$ cat src/rtl/pipeline_hazard_ctrl.sv
// Pipeline hazard controller: load-use stall, branch/jump flush, and multi-cycle mul/div hold with watchdog.
// Optional stall performance counter enabled by defining STALL_PERF_CNT_EN.
module pipeline_hazard_ctrl #(
    parameter int MD_MAX_CYCLES = 40,
    parameter int MD_CNT_W      = 6
) (
    input  logic        clk,
    input  logic        reset,
    input  logic        ID_EX_MemRead,
    input  logic [4:0]  ID_EX_WriteAddr,
    input  logic [4:0]  rs,
    input  logic [4:0]  rt,
    input  logic        ID_UsesRt,
    input  logic        ID_Jump,
    input  logic        EX_BranchTaken,
    input  logic        EX_MulDiv,
    input  logic        MulDiv_done,
    output logic        PC_Write,
    output logic        IF_ID_Write,
    output logic        IF_ID_Flush,
    output logic        ID_EX_Write,
    output logic        ID_EX_Flush,
    output logic        EX_MEM_Flush,
    output logic        MulDiv_start,
    output logic        MD_Error,
    output logic [31:0] Stall_Count
);

    typedef enum logic {RUN, MD_WAIT} state_t;

    localparam logic [MD_CNT_W-1:0] WD_LAST = MD_CNT_W'(MD_MAX_CYCLES - 1);

    state_t              state, next_state;
    logic [MD_CNT_W-1:0] watchdog;
    logic                md_error;
    logic                load_use;
    logic                wd_expired;

    assign load_use = ID_EX_MemRead && (ID_EX_WriteAddr != 5'd0) &&
                      ((ID_EX_WriteAddr == rs) || (ID_UsesRt && (ID_EX_WriteAddr == rt)));
    assign wd_expired = (watchdog == WD_LAST);
    assign MD_Error   = md_error;

    // NOTE: sequential state uses non-blocking assignments so every register samples pre-edge values.
    always_ff @(posedge clk) begin
        if (reset) begin
            state    <= RUN;
            watchdog <= '0;
            md_error <= 1'b0;
        end else begin
            state <= next_state;
            if (state == RUN)
                watchdog <= '0;
            else if (!MulDiv_done && !wd_expired)
                watchdog <= watchdog + 1'b1;
            if (state == MD_WAIT && !MulDiv_done && wd_expired)
                md_error <= 1'b1;
        end
    end

    always_comb begin
        next_state = state;
        case (state)
            RUN:     if (EX_MulDiv) next_state = MD_WAIT;
            MD_WAIT: if (MulDiv_done || wd_expired) next_state = RUN;
            default: next_state = RUN;
        endcase
    end

    // NOTE: every output gets a default first so no path through the case can infer a latch.
    always_comb begin
        PC_Write     = 1'b1;
        IF_ID_Write  = 1'b1;
        IF_ID_Flush  = 1'b0;
        ID_EX_Write  = 1'b1;
        ID_EX_Flush  = 1'b0;
        EX_MEM_Flush = 1'b0;
        MulDiv_start = 1'b0;
        if (!reset) begin
            case (state)
                RUN: begin
                    if (EX_MulDiv) begin
                        PC_Write     = 1'b0;
                        IF_ID_Write  = 1'b0;
                        ID_EX_Write  = 1'b0;
                        EX_MEM_Flush = 1'b1;
                        MulDiv_start = 1'b1;
                    end else if (EX_BranchTaken) begin
                        IF_ID_Flush = 1'b1;
                        ID_EX_Flush = 1'b1;
                    end else if (load_use) begin
                        PC_Write    = 1'b0;
                        IF_ID_Write = 1'b0;
                        ID_EX_Flush = 1'b1;
                    end else if (ID_Jump) begin
                        IF_ID_Flush = 1'b1;
                    end
                end
                MD_WAIT: begin
                    // Hold until the unit answers or the watchdog forces a release.
                    if (!MulDiv_done && !wd_expired) begin
                        PC_Write     = 1'b0;
                        IF_ID_Write  = 1'b0;
                        ID_EX_Write  = 1'b0;
                        EX_MEM_Flush = 1'b1;
                    end
                end
                default: ;
            endcase
        end
    end

`ifdef STALL_PERF_CNT_EN
    logic [31:0] stall_cnt;

    always_ff @(posedge clk) begin
        if (reset)
            stall_cnt <= '0;
        else if (!PC_Write && (stall_cnt != 32'hFFFF_FFFF))
            stall_cnt <= stall_cnt + 32'd1;
    end

    assign Stall_Count = stall_cnt;
`else
    assign Stall_Count = '0;
`endif

endmodule

$ cat config.mk
export PLATFORM = asap7
export DESIGN_NAME = pipeline_hazard_ctrl
export DESIGN_NICKNAME = d
export VERILOG_FILES = /design/src/rtl/pipeline_hazard_ctrl.sv
export SDC_FILE = /design/constraint.sdc
export NUM_CORES = 1
export LEC_CHECK = 0
export BUFFER_PORTS_ARGS = -buffer_cell BUFx2_ASAP7_75t_R
export CAP_MARGIN = 40
export CORE_MARGIN = 1
export CORE_UTILIZATION = 31
export CORNER = BC
export CTS_BUF_LIST = BUFx4_ASAP7_75t_R
export DETAILED_ROUTE_END_ITERATION = 16
export PLACE_DENSITY = 0.65
export SYNTH_ARGS = -nofsm -noshare
export SYNTH_HDL_FRONTEND = slang
export SYNTH_SLANG_ARGS = --single-unit
$ cat constraint.sdc
# times in ps, capacitances in fF
create_clock -name clk -period 260 [get_ports clk]
set_input_delay 52 -clock clk [delete_from_list [all_inputs] [get_ports clk]]
set_output_delay 52 -clock clk [all_outputs]
set_load 3 [all_outputs]
$ cat asap7_excerpts/config.mk
# Excerpt of asap7/config.mk
# A value set with ?= is a default, which the design's own settings replace.
export DONT_USE_CELLS          = *x1p*_ASAP7* *xp*_ASAP7*
export DONT_USE_CELLS          += SDF* ICG*
export IO_PLACER_H             ?= M4
export IO_PLACER_V             ?= M5
export MIN_ROUTING_LAYER       ?= M2
export MIN_CLK_ROUTING_LAYER   ?= M4
export MAX_ROUTING_LAYER       ?= M7
$ cat asap7_excerpts/tech.lef
# Excerpt of asap7/lef/asap7_tech_1x_201209.lef
LAYER M2
  TYPE ROUTING ;
  DIRECTION HORIZONTAL ;
  WIDTH 0.018 ;
  PITCH 0.045 0.036 ;
END M2
LAYER M3
  TYPE ROUTING ;
  DIRECTION VERTICAL ;
  PITCH 0.036 ;
  WIDTH 0.018 ;
END M3
LAYER M4
  TYPE ROUTING ;
  DIRECTION HORIZONTAL ;
  PITCH 0.048 ;
  WIDTH 0.024 ;
END M4
LAYER M5
  TYPE ROUTING ;
  DIRECTION VERTICAL ;
  PITCH 0.048 ;
  WIDTH 0.024 ;
END M5
LAYER M6
  TYPE ROUTING ;
  DIRECTION HORIZONTAL ;
  PITCH 0.064 ;
  WIDTH 0.032 ;
END M6
LAYER M7
  TYPE ROUTING ;
  DIRECTION VERTICAL ;
  PITCH 0.064 ;
  WIDTH 0.032 ;
  TYPE ROUTING ;
  DIRECTION VERTICAL ;
END M7
# Excerpt of asap7/lef/asap7sc7p5t_28_R_1x_220121a.lef
SITE asap7sc7p5t
  CLASS CORE ;
  SIZE 0.054 BY 0.270 ;
END asap7sc7p5t
$ cat asap7_excerpts/setRC.tcl
# Excerpt of asap7/setRC.tcl
# Resistance in kohm and capacitance in fF, per um of wire. Final timing uses extracted values instead.
set_layer_rc -layer M2 -resistance 4.62311E-02 -capacitance 1.84542E-01
set_layer_rc -layer M3 -resistance 3.63251E-02 -capacitance 1.53955E-01
set_layer_rc -layer M4 -resistance 2.03083E-02 -capacitance 1.89434E-01
set_layer_rc -layer M5 -resistance 1.93005E-02 -capacitance 1.71593E-01
set_layer_rc -layer M6 -resistance 1.18619E-02 -capacitance 1.76146E-01
set_layer_rc -layer M7 -resistance 1.25311E-02 -capacitance 1.47030E-01
set_wire_rc -signal -resistance 3.23151E-02 -capacitance 1.73323E-01
set_wire_rc -clock -resistance 5.13971E-02 -capacitance 1.44549E-01
$ cat asap7_excerpts/cells.lib
/* Parts of the Liberty data used for synthesis and timing (excerpt, values as in the source).
   Cells: for some kinds of gate, the type with the most total area after synthesis of run 1. It
   also covers part of the worst setup path after synthesis of run 1. Delay tables are given for
   some arcs of that path, cut to the rows and columns near its slews and loads. Where several
   tables fit an arc's edges, the slowest sets its delay; tables that set no delay on this path are
   left out. All files have the units and conditions of the first. Other cells, attributes and
   tables are omitted. */
/* asap7/lib/NLDM/asap7sc7p5t_AO_RVT_FF_nldm_211120.lib.gz */
library (asap7sc7p5t_AO_RVT_FF_nldm_211120) {
  delay_model : table_lookup;
  capacitive_load_unit (1,ff);
  leakage_power_unit : "1pW";
  time_unit : "1ps";
  voltage_unit : "1V";
  input_threshold_pct_fall : 50;
  input_threshold_pct_rise : 50;
  nom_temperature : 0;
  nom_voltage : 0.77;
  output_threshold_pct_fall : 50;
  output_threshold_pct_rise : 50;
  slew_lower_threshold_pct_fall : 10;
  slew_lower_threshold_pct_rise : 10;
  slew_upper_threshold_pct_fall : 90;
  slew_upper_threshold_pct_rise : 90;
  operating_conditions (PVT_0P77V_0C) {
    process : 1;
    temperature : 0;
    voltage : 0.77;
  }
  lu_table_template (delay_template_7x7_x1) {
    variable_1 : input_net_transition;
    variable_2 : total_output_net_capacitance;
  }
  cell (AO31x2_ASAP7_75t_R) {
    area : 0.23328;
    pin (Y) {
      direction : output;
      function : "(A1 * A2 * A3) + (B)";
      timing () {
        related_pin : "B";
        timing_sense : positive_unate;
        timing_type : combinational;
        when : "(A1 * A2 * !A3)";
        cell_rise (delay_template_7x7_x1) {
          index_1 ("10, 20, 40");
          index_2 ("2.88, 5.76");
          values ( \
            "21.4982, 26.1829", \
            "24.4709, 29.1588", \
            "29.3937, 34.1653" \
          );
        }
      }
    }
    pin (A1) {
      direction : input;
      capacitance : 1.23661;
    }
    pin (A2) {
      direction : input;
      capacitance : 1.15767;
    }
    pin (A3) {
      direction : input;
      capacitance : 1.1476;
    }
    pin (B) {
      direction : input;
      capacitance : 0.995971;
    }
  }
  cell (AOI211x1_ASAP7_75t_R) {
    area : 0.17496;
    pin (Y) {
      direction : output;
      function : "(!A1 * !B * !C) + (!A2 * !B * !C)";
      timing () {
        related_pin : "A2";
        timing_sense : negative_unate;
        timing_type : combinational;
        cell_fall (delay_template_7x7_x1) {
          index_1 ("10, 20, 40");
          index_2 ("0.72, 1.44");
          values ( \
            "12.9055, 16.0339", \
            "15.9487, 18.989", \
            "20.3911, 24.2984" \
          );
        }
      }
    }
    pin (A1) {
      direction : input;
      capacitance : 0.91577;
    }
    pin (A2) {
      direction : input;
      capacitance : 0.997;
    }
    pin (B) {
      direction : input;
      capacitance : 0.975073;
    }
    pin (C) {
      direction : input;
      capacitance : 1.05968;
    }
  }
  cell (AOI22x1_ASAP7_75t_R) {
    area : 0.1458;
    pin (Y) {
      direction : output;
      function : "(!A1 * !B1) + (!A1 * !B2) + (!A2 * !B1) + (!A2 * !B2)";
      timing () {
        related_pin : "B2";
        timing_sense : negative_unate;
        timing_type : combinational;
        when : "(!A1 * A2 * B1)";
        cell_rise (delay_template_7x7_x1) {
          index_1 ("20, 40");
          index_2 ("2.88, 5.76");
          values ( \
            "17.9978, 25.4459", \
            "21.7489, 30.031" \
          );
        }
      }
    }
    pin (A1) {
      direction : input;
      capacitance : 1.19891;
    }
    pin (A2) {
      direction : input;
      capacitance : 1.33496;
    }
    pin (B1) {
      direction : input;
      capacitance : 1.10319;
    }
    pin (B2) {
      direction : input;
      capacitance : 1.24856;
    }
  }
}
/* asap7/lib/NLDM/asap7sc7p5t_INVBUF_RVT_FF_nldm_220122.lib.gz */
library (asap7sc7p5t_INVBUF_RVT_FF_nldm_211120) {
  lu_table_template (delay_template_7x7_x1) {
    variable_1 : input_net_transition;
    variable_2 : total_output_net_capacitance;
  }
  cell (BUFx2_ASAP7_75t_R) {
    area : 0.0729;
    leakage_power () {
      value : 86.9786;
    }
    pin (Y) {
      direction : output;
      function : "A";
      timing () {
        related_pin : "A";
        timing_sense : positive_unate;
        timing_type : combinational;
        cell_rise (delay_template_7x7_x1) {
          index_1 ("5, 10, 20, 40");
          index_2 ("2.88, 5.76, 11.52");
          values ( \
            "15.1458, 19.2469, 27.0069", \
            "16.6819, 20.7855, 28.5441", \
            "19.4002, 23.4934, 31.2509", \
            "23.184, 27.2907, 35.1222" \
          );
        }
      }
    }
    pin (A) {
      direction : input;
      capacitance : 0.577042;
    }
  }
}
/* asap7/lib/NLDM/asap7sc7p5t_SIMPLE_RVT_FF_nldm_211120.lib.gz */
library (asap7sc7p5t_SIMPLE_RVT_FF_nldm_250407) {
  cell (XNOR2x2_ASAP7_75t_R) {
    area : 0.16038;
    cell_leakage_power : 154.365;
    leakage_power () {
      value : 154.365;
    }
    pin (Y) {
      direction : output;
      function : "(A * B) + (!A * !B)";
    }
    pin (A) {
      direction : input;
      capacitance : 1.08224;
    }
    pin (B) {
      direction : input;
      capacitance : 1.01434;
    }
  }
}
/* asap7/lib/NLDM/asap7sc7p5t_SEQ_RVT_FF_nldm_220123.lib */
library (asap7sc7p5t_SEQ_RVT_FF_nldm_220123) {
  cell (DFFHQNx1_ASAP7_75t_R) {
    area : 0.2916;
    leakage_power () {
      value : 150.698;
    }
    pin (QN) {
      direction : output;
      function : "IQN";
    }
    pin (CLK) {
      direction : input;
      capacitance : 0.52201;
    }
    pin (D) {
      direction : input;
      capacitance : 0.62135;
    }
    ff (IQN,IQNN) {
      clocked_on : "CLK";
      next_state : "!D";
    }
  }
}
* After elaboration in Yosys (flattened, before gate mapping) *
Index checks and enable logic that the tools add are counted.

word-level totals
  flip-flop bits (word level) = 8
  output and inout port bits = 40
  word-level logic and storage cells = 48

operators by class
  add/subtract/negate cells = 1
  equality and inequality tests = 3
  multiplexer cells = 28
  bitwise gates (word level) = 1
  reductions and logical operators = 12

operator list
  cell                 count
  $mux 1               24
  $eq 5x5->1           2
  $pmux 1 s2           4
  $add 6x1->6 const B  1
  $eq 6x6->1 const B   1
  $logic_and 1x1->1    6
  $reduce_bool 5->1    1
  $logic_not 1->1      2
  $logic_or 1x1->1     2
  $reduce_or 2->1      1
  $not 1->1            1

* Longest topological paths before layout *
Gate-level depths: netlist of run 1.

  depth after elaboration = 9
  mapped depth = 6
  depth with buffers taken out = 4

* Least setup slack after synthesis of run 1 *
Ideal clock, no wire load.

  path kind = input port to output port
  start = input port MulDiv_done
  end = output port PC_Write
  data arrival time = 157.4 ps
  required time = 208.0 ps
  setup slack = 50.6 ps
  stages on the path = 5
  cell sequence = BUFx2 -> AO31x2 -> AOI211x1 -> AOI22x1 -> BUFx2

on the way
  cells in the longest elaborated chain, start to end = 5

RTL lines
  what                RTL line  RTL
  start: declaration  17        input logic MulDiv_done,
  $logic_not 1->1     101       if (!MulDiv_done && !wd_expired) begin
  $logic_and 1x1->1   101
  $mux 1              --
  $pmux 1 s2          --
  $mux 1              --
  end: declaration    18        output logic PC_Write,

No other way between the ends.

* Worst setup path after layout of run 1 *
  start = register watchdog[0]
  end = output port EX_MEM_Flush

on the way
  cells in the longest elaborated chain, start to end = 6

RTL lines
  what                      RTL line  RTL
  start: declaration        34        logic [MD_CNT_W-1:0] watchdog;
  start signal: assignment  55        watchdog <= watchdog + 1'b1;
  $eq 6x6->1                41        assign wd_expired = (watchdog == WD_LAST);
  $logic_not 1->1           101
  $logic_and 1x1->1         101
  $mux 1                    101
  $pmux 1 s2                80        case (state)
  $mux 1                    79        if (!reset) begin
  end: declaration          23        output logic EX_MEM_Flush,

No other way between the ends.

* The excerpt's cells in the synthesized netlist of run 1 *
instances and area
  cell type                      count  area of all instances (um2)
  BUFx2                          35     2.552
  DFFHQNx1                       8      2.333
  XNOR2x2                        10     1.604
  AO31x2                         1      0.233
  AOI211x1                       1      0.175
  AOI22x1                        1      0.146
  types not in the excerpt (23)  49     4.666
  all cells                      105    11.708

* Cell delays on the worst setup path before layout of run 1 *
Ideal clock, no wire load.

start of the path
  path kind = input port to output port
  arrival at the input port = 52.0 ps

arcs
  cell type  timing arc  transitions   input transition (ps)  load capacitance (fF)  cell delay (ps)  arrival at the output (ps)
  BUFx2      A to Y      rise to rise  0.0                    5.67                   17.6             69.6
  AO31x2     B to Y      rise to rise  19.7                   4.91                   27.7             97.3
  AOI211x1   A2 to Y     rise to fall  19.7                   1.25                   18.1             115.4
  AOI22x1    B2 to Y     fall to rise  22.8                   3.58                   20.4             135.7
  BUFx2      A to Y      rise to rise  31.4                   3.00                   21.7             157.4

at the end point
  data arrival time = 157.4 ps
  required time = 208.0 ps
  setup slack = 50.6 ps

==> reports/metrics.csv, run 1 <==
stage;metric;value;unit
worst_hold_path;hold_start;MulDiv_done;
sta;slew_violations;0;
sta;setup_viol;0;
power;p_leak;7.78;nW
sta;slew_headroom;84.3;%
synthesis;synth_area_leader_cell;BUFx2;
die;die_w;8.15;microns
route;postRouteAntennaNets;0;
cts;cts-root-buf;BUFx4;
setup_path;r2r_cells;4;
route;drc;0;
placed_design;routabilityCongestion;0.533;
setup_path;ff2ff_setup_slack;97;ps
synthesis;synth_seq_cells;8;
sta;fmax;4130;MHz
setup_path;critPathArrivalTime;190;ps
cts;cts.htree.levels;1;
route;first_pass_iters;2;
cts;cts.clk_slew.worst_paths;10;ps
synthesis;ys.warnings.count;1;
cts;hold_buffers;0;
worst_hold_path;holdPathEnd;watchdog[1];
setup_path;worstSetupPathType;reg -> out;
route;m3_length;92;microns
route;drt_iter0_markers;3;
synthesis;yosysTopAreaCellShare;21.8;%
global_routing;grt_util_all_layers;4.48;%
synthesis;synth_area_per_cell;0.112;sq um
placed_design;hpwlAfterDp;205;microns
cts;postCtsSetupBuffers;0;
cts;cts_buffers;3;
cells_and_area;nets;158;
cells_and_area;fin_util;39.0;%
global_routing;grt.overflow.total;0;
die;start_util;32.3;%
sta;tns;0;ps
route;wl_m2;63;microns
sta;hold_viol;0;
die;die-height;8.15;microns
cells_and_area;syn_to_final_growth;20.8;%
cells_and_area;drive_gt1_share;41.4;%
global_routing;grt_max_degree;8;
die;coreArea;36.2;sq um
sta;fin_crit_sh;93.2;%
route;wl_m4;43;microns
synthesis;ys_types;29;
die;ios;63;
setup_path;timing.rr.end;watchdog[5];
cts;clk_latency;34;ps
worst_hold_path;hp-class;in -> reg;
cts;clk_path_buf_depth;2;
synthesis;syn_inst;105;
cts;cts_resized;0;
global_routing;grt_pass1_wl;375;microns
power;ir_drop;1.96;mV
sta;rsz0062_at_grt;no;
setup_path;critPathLaunchType;flop;
route;vias;822;
route;routed_wirelength;223;microns
cells_and_area;mostFrequentLayoutCell;TIELOx1;
sta;finalWorstPathRequiredPeriod;242;ps
setup_path;r2r_start;watchdog[0];
route;detail_route.wl_per_cell;1.26;microns
sta;tightest_slew;50.3;ps
setup_path;crit_path_end_kind;primary output;
setup_path;path_max_fanout;7;
synthesis;ys_seq_area_share;19.9;%
job;cap_viol_max_count;0;
power;power_density;9960;nW/um^2
setup_path;crit_required;208;ps
placed_design;port-buffer-count;30;
sta;hold_ws;44.5;ps
synthesis;synth.area.top_cells;BUFx2, DFFHQNx1, XNOR2x2;
route;viasPerCell;4.64;
cells_and_area;mostFrequentLayoutCells;TIELOx1, BUFx2, XNOR2x2, DFFHQNx1;
sta;fin_skew;0.794;ps
die;die_area;66.3;sq um
cells_and_area;antenna_cells;0;
die;num_rows;22;
cts;tritoncts;done;
synthesis;syn_area;11.7;sq um
global_routing;grt_pass1_vias;904;
route;top_layer;M5;
status;status;complete, no violations;
worst_hold_path;min_path_cells;3;
cts;cts.sinks;8;
-- state kept, by name (all words and copies together) (netlist names) --
signal	count
MD_Error	1
state	1
watchdog	6
-- logic make-up after synthesis --
| family | after synthesis | share of synthesized area, % |
|---|---|---|
| flops | 8 | 19.9 |
| other cells | 1 | 0.374 |
| compound gates | 13 | 14.4 |
| xor+xnor | 11 | 15.2 |
| buf+inv | 42 | 25.3 |
| simple gates | 30 | 24.8 |
-- stage by stage --
step | worst slack [ps] | cells | cell area (sq um) | total power [mW]
6_report | 17.7 | 177 | 14.1 | 0.141
2_1_floorplan | 50.6 | 136 | 13.1 | 0.0966
5_1_grt | 11.7 | 177 | 14.1 | 0.145
3_3_place_gp | 37.8 | 174 | 13.8 | 0.0983
3_5_place_dp | 37.2 | 174 | 13.8 | 0.0986
4_1_cts | 17.4 | 177 | 14.1 | 0.141
-- cell type report --
cell class	count	area, sq um
clock buffer	3	0.306
fill	208	22.1
inverter	6	0.262
multi-input combinational	54	6.37
sequential	8	2.33
tap	44	1.28
tie	32	1.40
timing repair buffer	30	2.19
-- worst max path at each step --
stage,start,to,cells past startpoint
finish,watchdog[0],EX_MEM_Flush,5
global route,watchdog[0],EX_MEM_Flush,5
CTS,watchdog[0],EX_MEM_Flush,5
detailed placement,ID_EX_WriteAddr[3],ID_EX_Flush,6
global placement,ID_EX_WriteAddr[3],ID_EX_Flush,6
floorplan,MulDiv_done,PC_Write,5
-- layer usage --
layer | vias to the layer above | GRT usage (%)
M4 | 38 | 4.71
M7 | - | 0
M1 | 337 | -
M6 | 0 | 0
M3 | 80 | 8.11
M2 | 367 | 6.84
M5 | 0 | 2.79
-- cell usage after synthesis (all sizes together) --
cell type	number
OAI21	4
OA211	2
XNOR2	11
OA21	1
AND5	2
NOR2	2
OR4	1
NOR3	1
AOI211	1
NAND2	6
AO21	1
DFFHQN	8
OR3	4
OR5	1
INV	6
AO31	1
OR2	1
AND3	6
AO22	1
AND2	5
AND4	1
TIELO	1
AOI21	1
BUF	36
AOI22	1
-- power by group --
| part | internal [mW] | leakage (nW) | switching (mW) | total [mW] |
|---|---|---|---|---|
| clock network | 0.0275 | 0.228 | 0.0158 | 0.0433 |
| registers | 0.0474 | 1.31 | 0.00146 | 0.0489 |
| logic | 0.0212 | 6.24 | 0.0275 | 0.0487 |
| total | 0.0960 | 7.78 | 0.0448 | 0.141 |
-- worst max-delay path: stages, from the launching register on --
cell and delay (ps):
DFFHQNx1 56, NOR3x1 20, AO31x2 24, OAI21x1 19, AND2x2 20, BUFx2 16
No activity file was read; power rests on OpenSTA's default activity.
==> run 2, diff against run 1 <==
--- a/config.mk
+++ b/config.mk
@@ -7,7 +7,7 @@
 export LEC_CHECK = 0
 export BUFFER_PORTS_ARGS = -buffer_cell BUFx2_ASAP7_75t_R
 export CAP_MARGIN = 40
-export CORE_MARGIN = 1
+export CORE_MARGIN = 0.75
 export CORE_UTILIZATION = 31
 export CORNER = BC
 export CTS_BUF_LIST = BUFx4_ASAP7_75t_R
==> run 2 against run 1 <==
  * Sequential cell count unchanged
  * Clock-buffer cell count unchanged
  * Global-route usage up 0.14 points
  * Hold slack worse by 0.097 ps
  * Critical path depth unchanged
  * Final area unchanged
  * First-iteration DRC count rose to 4.7 times the previous value
  * Sequential share of layout area unchanged
==> reports/metrics.csv, run 2 (synthesis results as in run 1) <==
stage;metric;value;unit
setup_path;r2r_start;watchdog[0];
setup_path;startpoint;watchdog[0];
placed_design;hpwlAfterDp;187;microns
cells_and_area;largest_register_ffs;6;
setup_path;crit_required;208;ps
route;drc;0;
cts;cts-root-buf;BUFx4;
route;wl_m4;29;microns
cells_and_area;max_flop_register;watchdog;
sta;fmax;4140;MHz
cts;clk_latency;34;ps
status;status;complete, no violations;
power;power_density;9930;nW/um^2
route;routed_wirelength;207;microns
placed_design;routabilityCongestion;0.512;
sta;finalWorstPathRequiredPeriod;242;ps
cells_and_area;fillers;198;
placed_design;port-buffer-count;30;
sta;slew_violations;0;
power;p_switching;44.4;uW
sta;setup_viol;0;
route;postRouteAntennaNets;0;
cts;postCtsSetupBuffers;0;
cells_and_area;mostFrequentLayoutCells;TIELOx1, BUFx2, XNOR2x2, DFFHQNx1;
global_routing;grt.overflow.total;0;
setup_path;timing.rr.end;watchdog[5];
global_routing;grt_pass1_wl;341;microns
power;pwr-share-comb;34.7;%
sta;hold_ws;44.4;ps
cells_and_area;mostFrequentLayoutCell;TIELOx1;
setup_path;worstSetupPathType;reg -> out;
setup_path;ff2ff_setup_slack;97;ps
cells_and_area;multiInputGateArea;6.37;sq um
die;die_area;58.4;sq um
die;ios;63;
sta;fin_skew;0.763;ps
cells_and_area;nets;158;
sta;slew_headroom;84.3;%
cts;clk_path_buf_depth;2;
route;wl_m2;68;microns
setup_path;crit_path_end_kind;primary output;
setup_path;critPathArrivalTime;190;ps
power;power.share.clock;30.5;%
global_routing;grt_util_all_layers;4.62;%
cts;cts_resized;0;
cells_and_area;antenna_cells;0;
die;start_util;32.3;%
global_routing;grt_pass1_vias;868;
job;cap_viol_max_count;0;
cells_and_area;fin_util;39.0;%
setup_path;path_max_fanout;7;
cells_and_area;drive_gt1_share;41.4;%
power;p_int;96.0;uW
sta;rsz0062_at_grt;no;
cts;cts.htree.levels;1;
setup_path;r2r_cells;4;
setup_path;cp-endpoint;EX_MEM_Flush;
cts;tritoncts;done;
power;p_leak;7.78;nW
route;vias;842;
worst_hold_path;hp-class;in -> reg;
cts;cts.clk_slew.worst_paths;9;ps
power;ir_drop;1.89;mV
sta;hold_viol;0;
sta;tns;0;ps
sta;fin_crit_sh;92.9;%
die;die_w;7.65;microns
cts;hold_buffers;0;
cells_and_area;syn_to_final_growth;20.8;%
cells_and_area;ff_latch_area;2.33;sq um
die;coreArea;36.2;sq um
route;viasPerCell;4.76;
setup_path;critPathLaunchType;flop;
route;m3_length;87;microns
cts;cts_buffers;3;
cts;cts.sinks;8;
die;die-height;7.65;microns
die;num_rows;22;
route;drt_iter0_markers;14;
power;seq_power_share;34.8;%
route;detail_route.wl_per_cell;1.17;microns
global_routing;grt_max_degree;8;
sta;tightest_slew;50.2;ps
power;sw_frac_of_total;31.6;%
route;first_pass_iters;2;
[run 2: cell counts in the layout (fill, tap and decap cells not counted)]
Identical to the previous run, type by type.
[run 2: worst max-delay path: stages, from the launching register on]
cell,delay (ps)
DFFHQNx1,56
NOR3x1,19
AO31x2,24
OAI21x1,19
AND2x2,20
BUFx2,16
[run 2: worst min-delay path by stage]
stage | slack [ps] | cells past startpoint | startpoint | endpoint
after floorplan | 45 | 2 | watchdog[4] | watchdog[4]
after global placement | 47 | 2 | MD_Error | MD_Error
after detailed placement | 47 | 2 | MD_Error | MD_Error
after CTS | 44 | 3 | MulDiv_done | watchdog[1]
after global routing | 45 | 3 | MulDiv_done | watchdog[1]
final | 44 | 3 | MulDiv_done | watchdog[1]
[run 2: metal layers]
layer  vias to the layer above  GRT usage (%)  share of wire (%)
M5                           0           3.34                 11
M1                         337              -                  -
M7                           -              0                  0
M4                          38           3.59                 14
M6                           0              0                  0
M2                         388           7.86                 33
M3                          79           8.23                 42
[run 2: power by group through the flow]
stage	clock network [mW]	logic, mW	registers [mW]
CTS	0.0436	0.0486	0.0489
detailed placement	0	0.0485	0.0501
floorplan	0	0.0477	0.0489
finish	0.0428	0.0488	0.0489
global placement	0	0.0482	0.0501
global route	0.0463	0.0510	0.0489
[run 2: cell type report]
type | count | area share [%]
Tap cell | 44 | 9.07
Tie cell | 32 | 9.90
Multi-Input combinational cell | 54 | 45.1
Timing Repair Buffer | 30 | 15.5
Inverter | 6 | 1.86
Sequential cell | 8 | 16.5
Clock buffer | 3 | 2.16
[run 2: through the flow]
step           worst slack [ps]  instance area (sq um)  instances  power, mW
6_report                   18.5                   14.1        177      0.140
3_3_place_gp               37.9                   13.8        174     0.0983
5_1_grt                    12.1                   14.1        177      0.146
3_5_place_dp               36.8                   13.8        174     0.0986
4_1_cts                    18.3                   14.1        177      0.141
2_1_floorplan              50.6                   13.1        136     0.0966
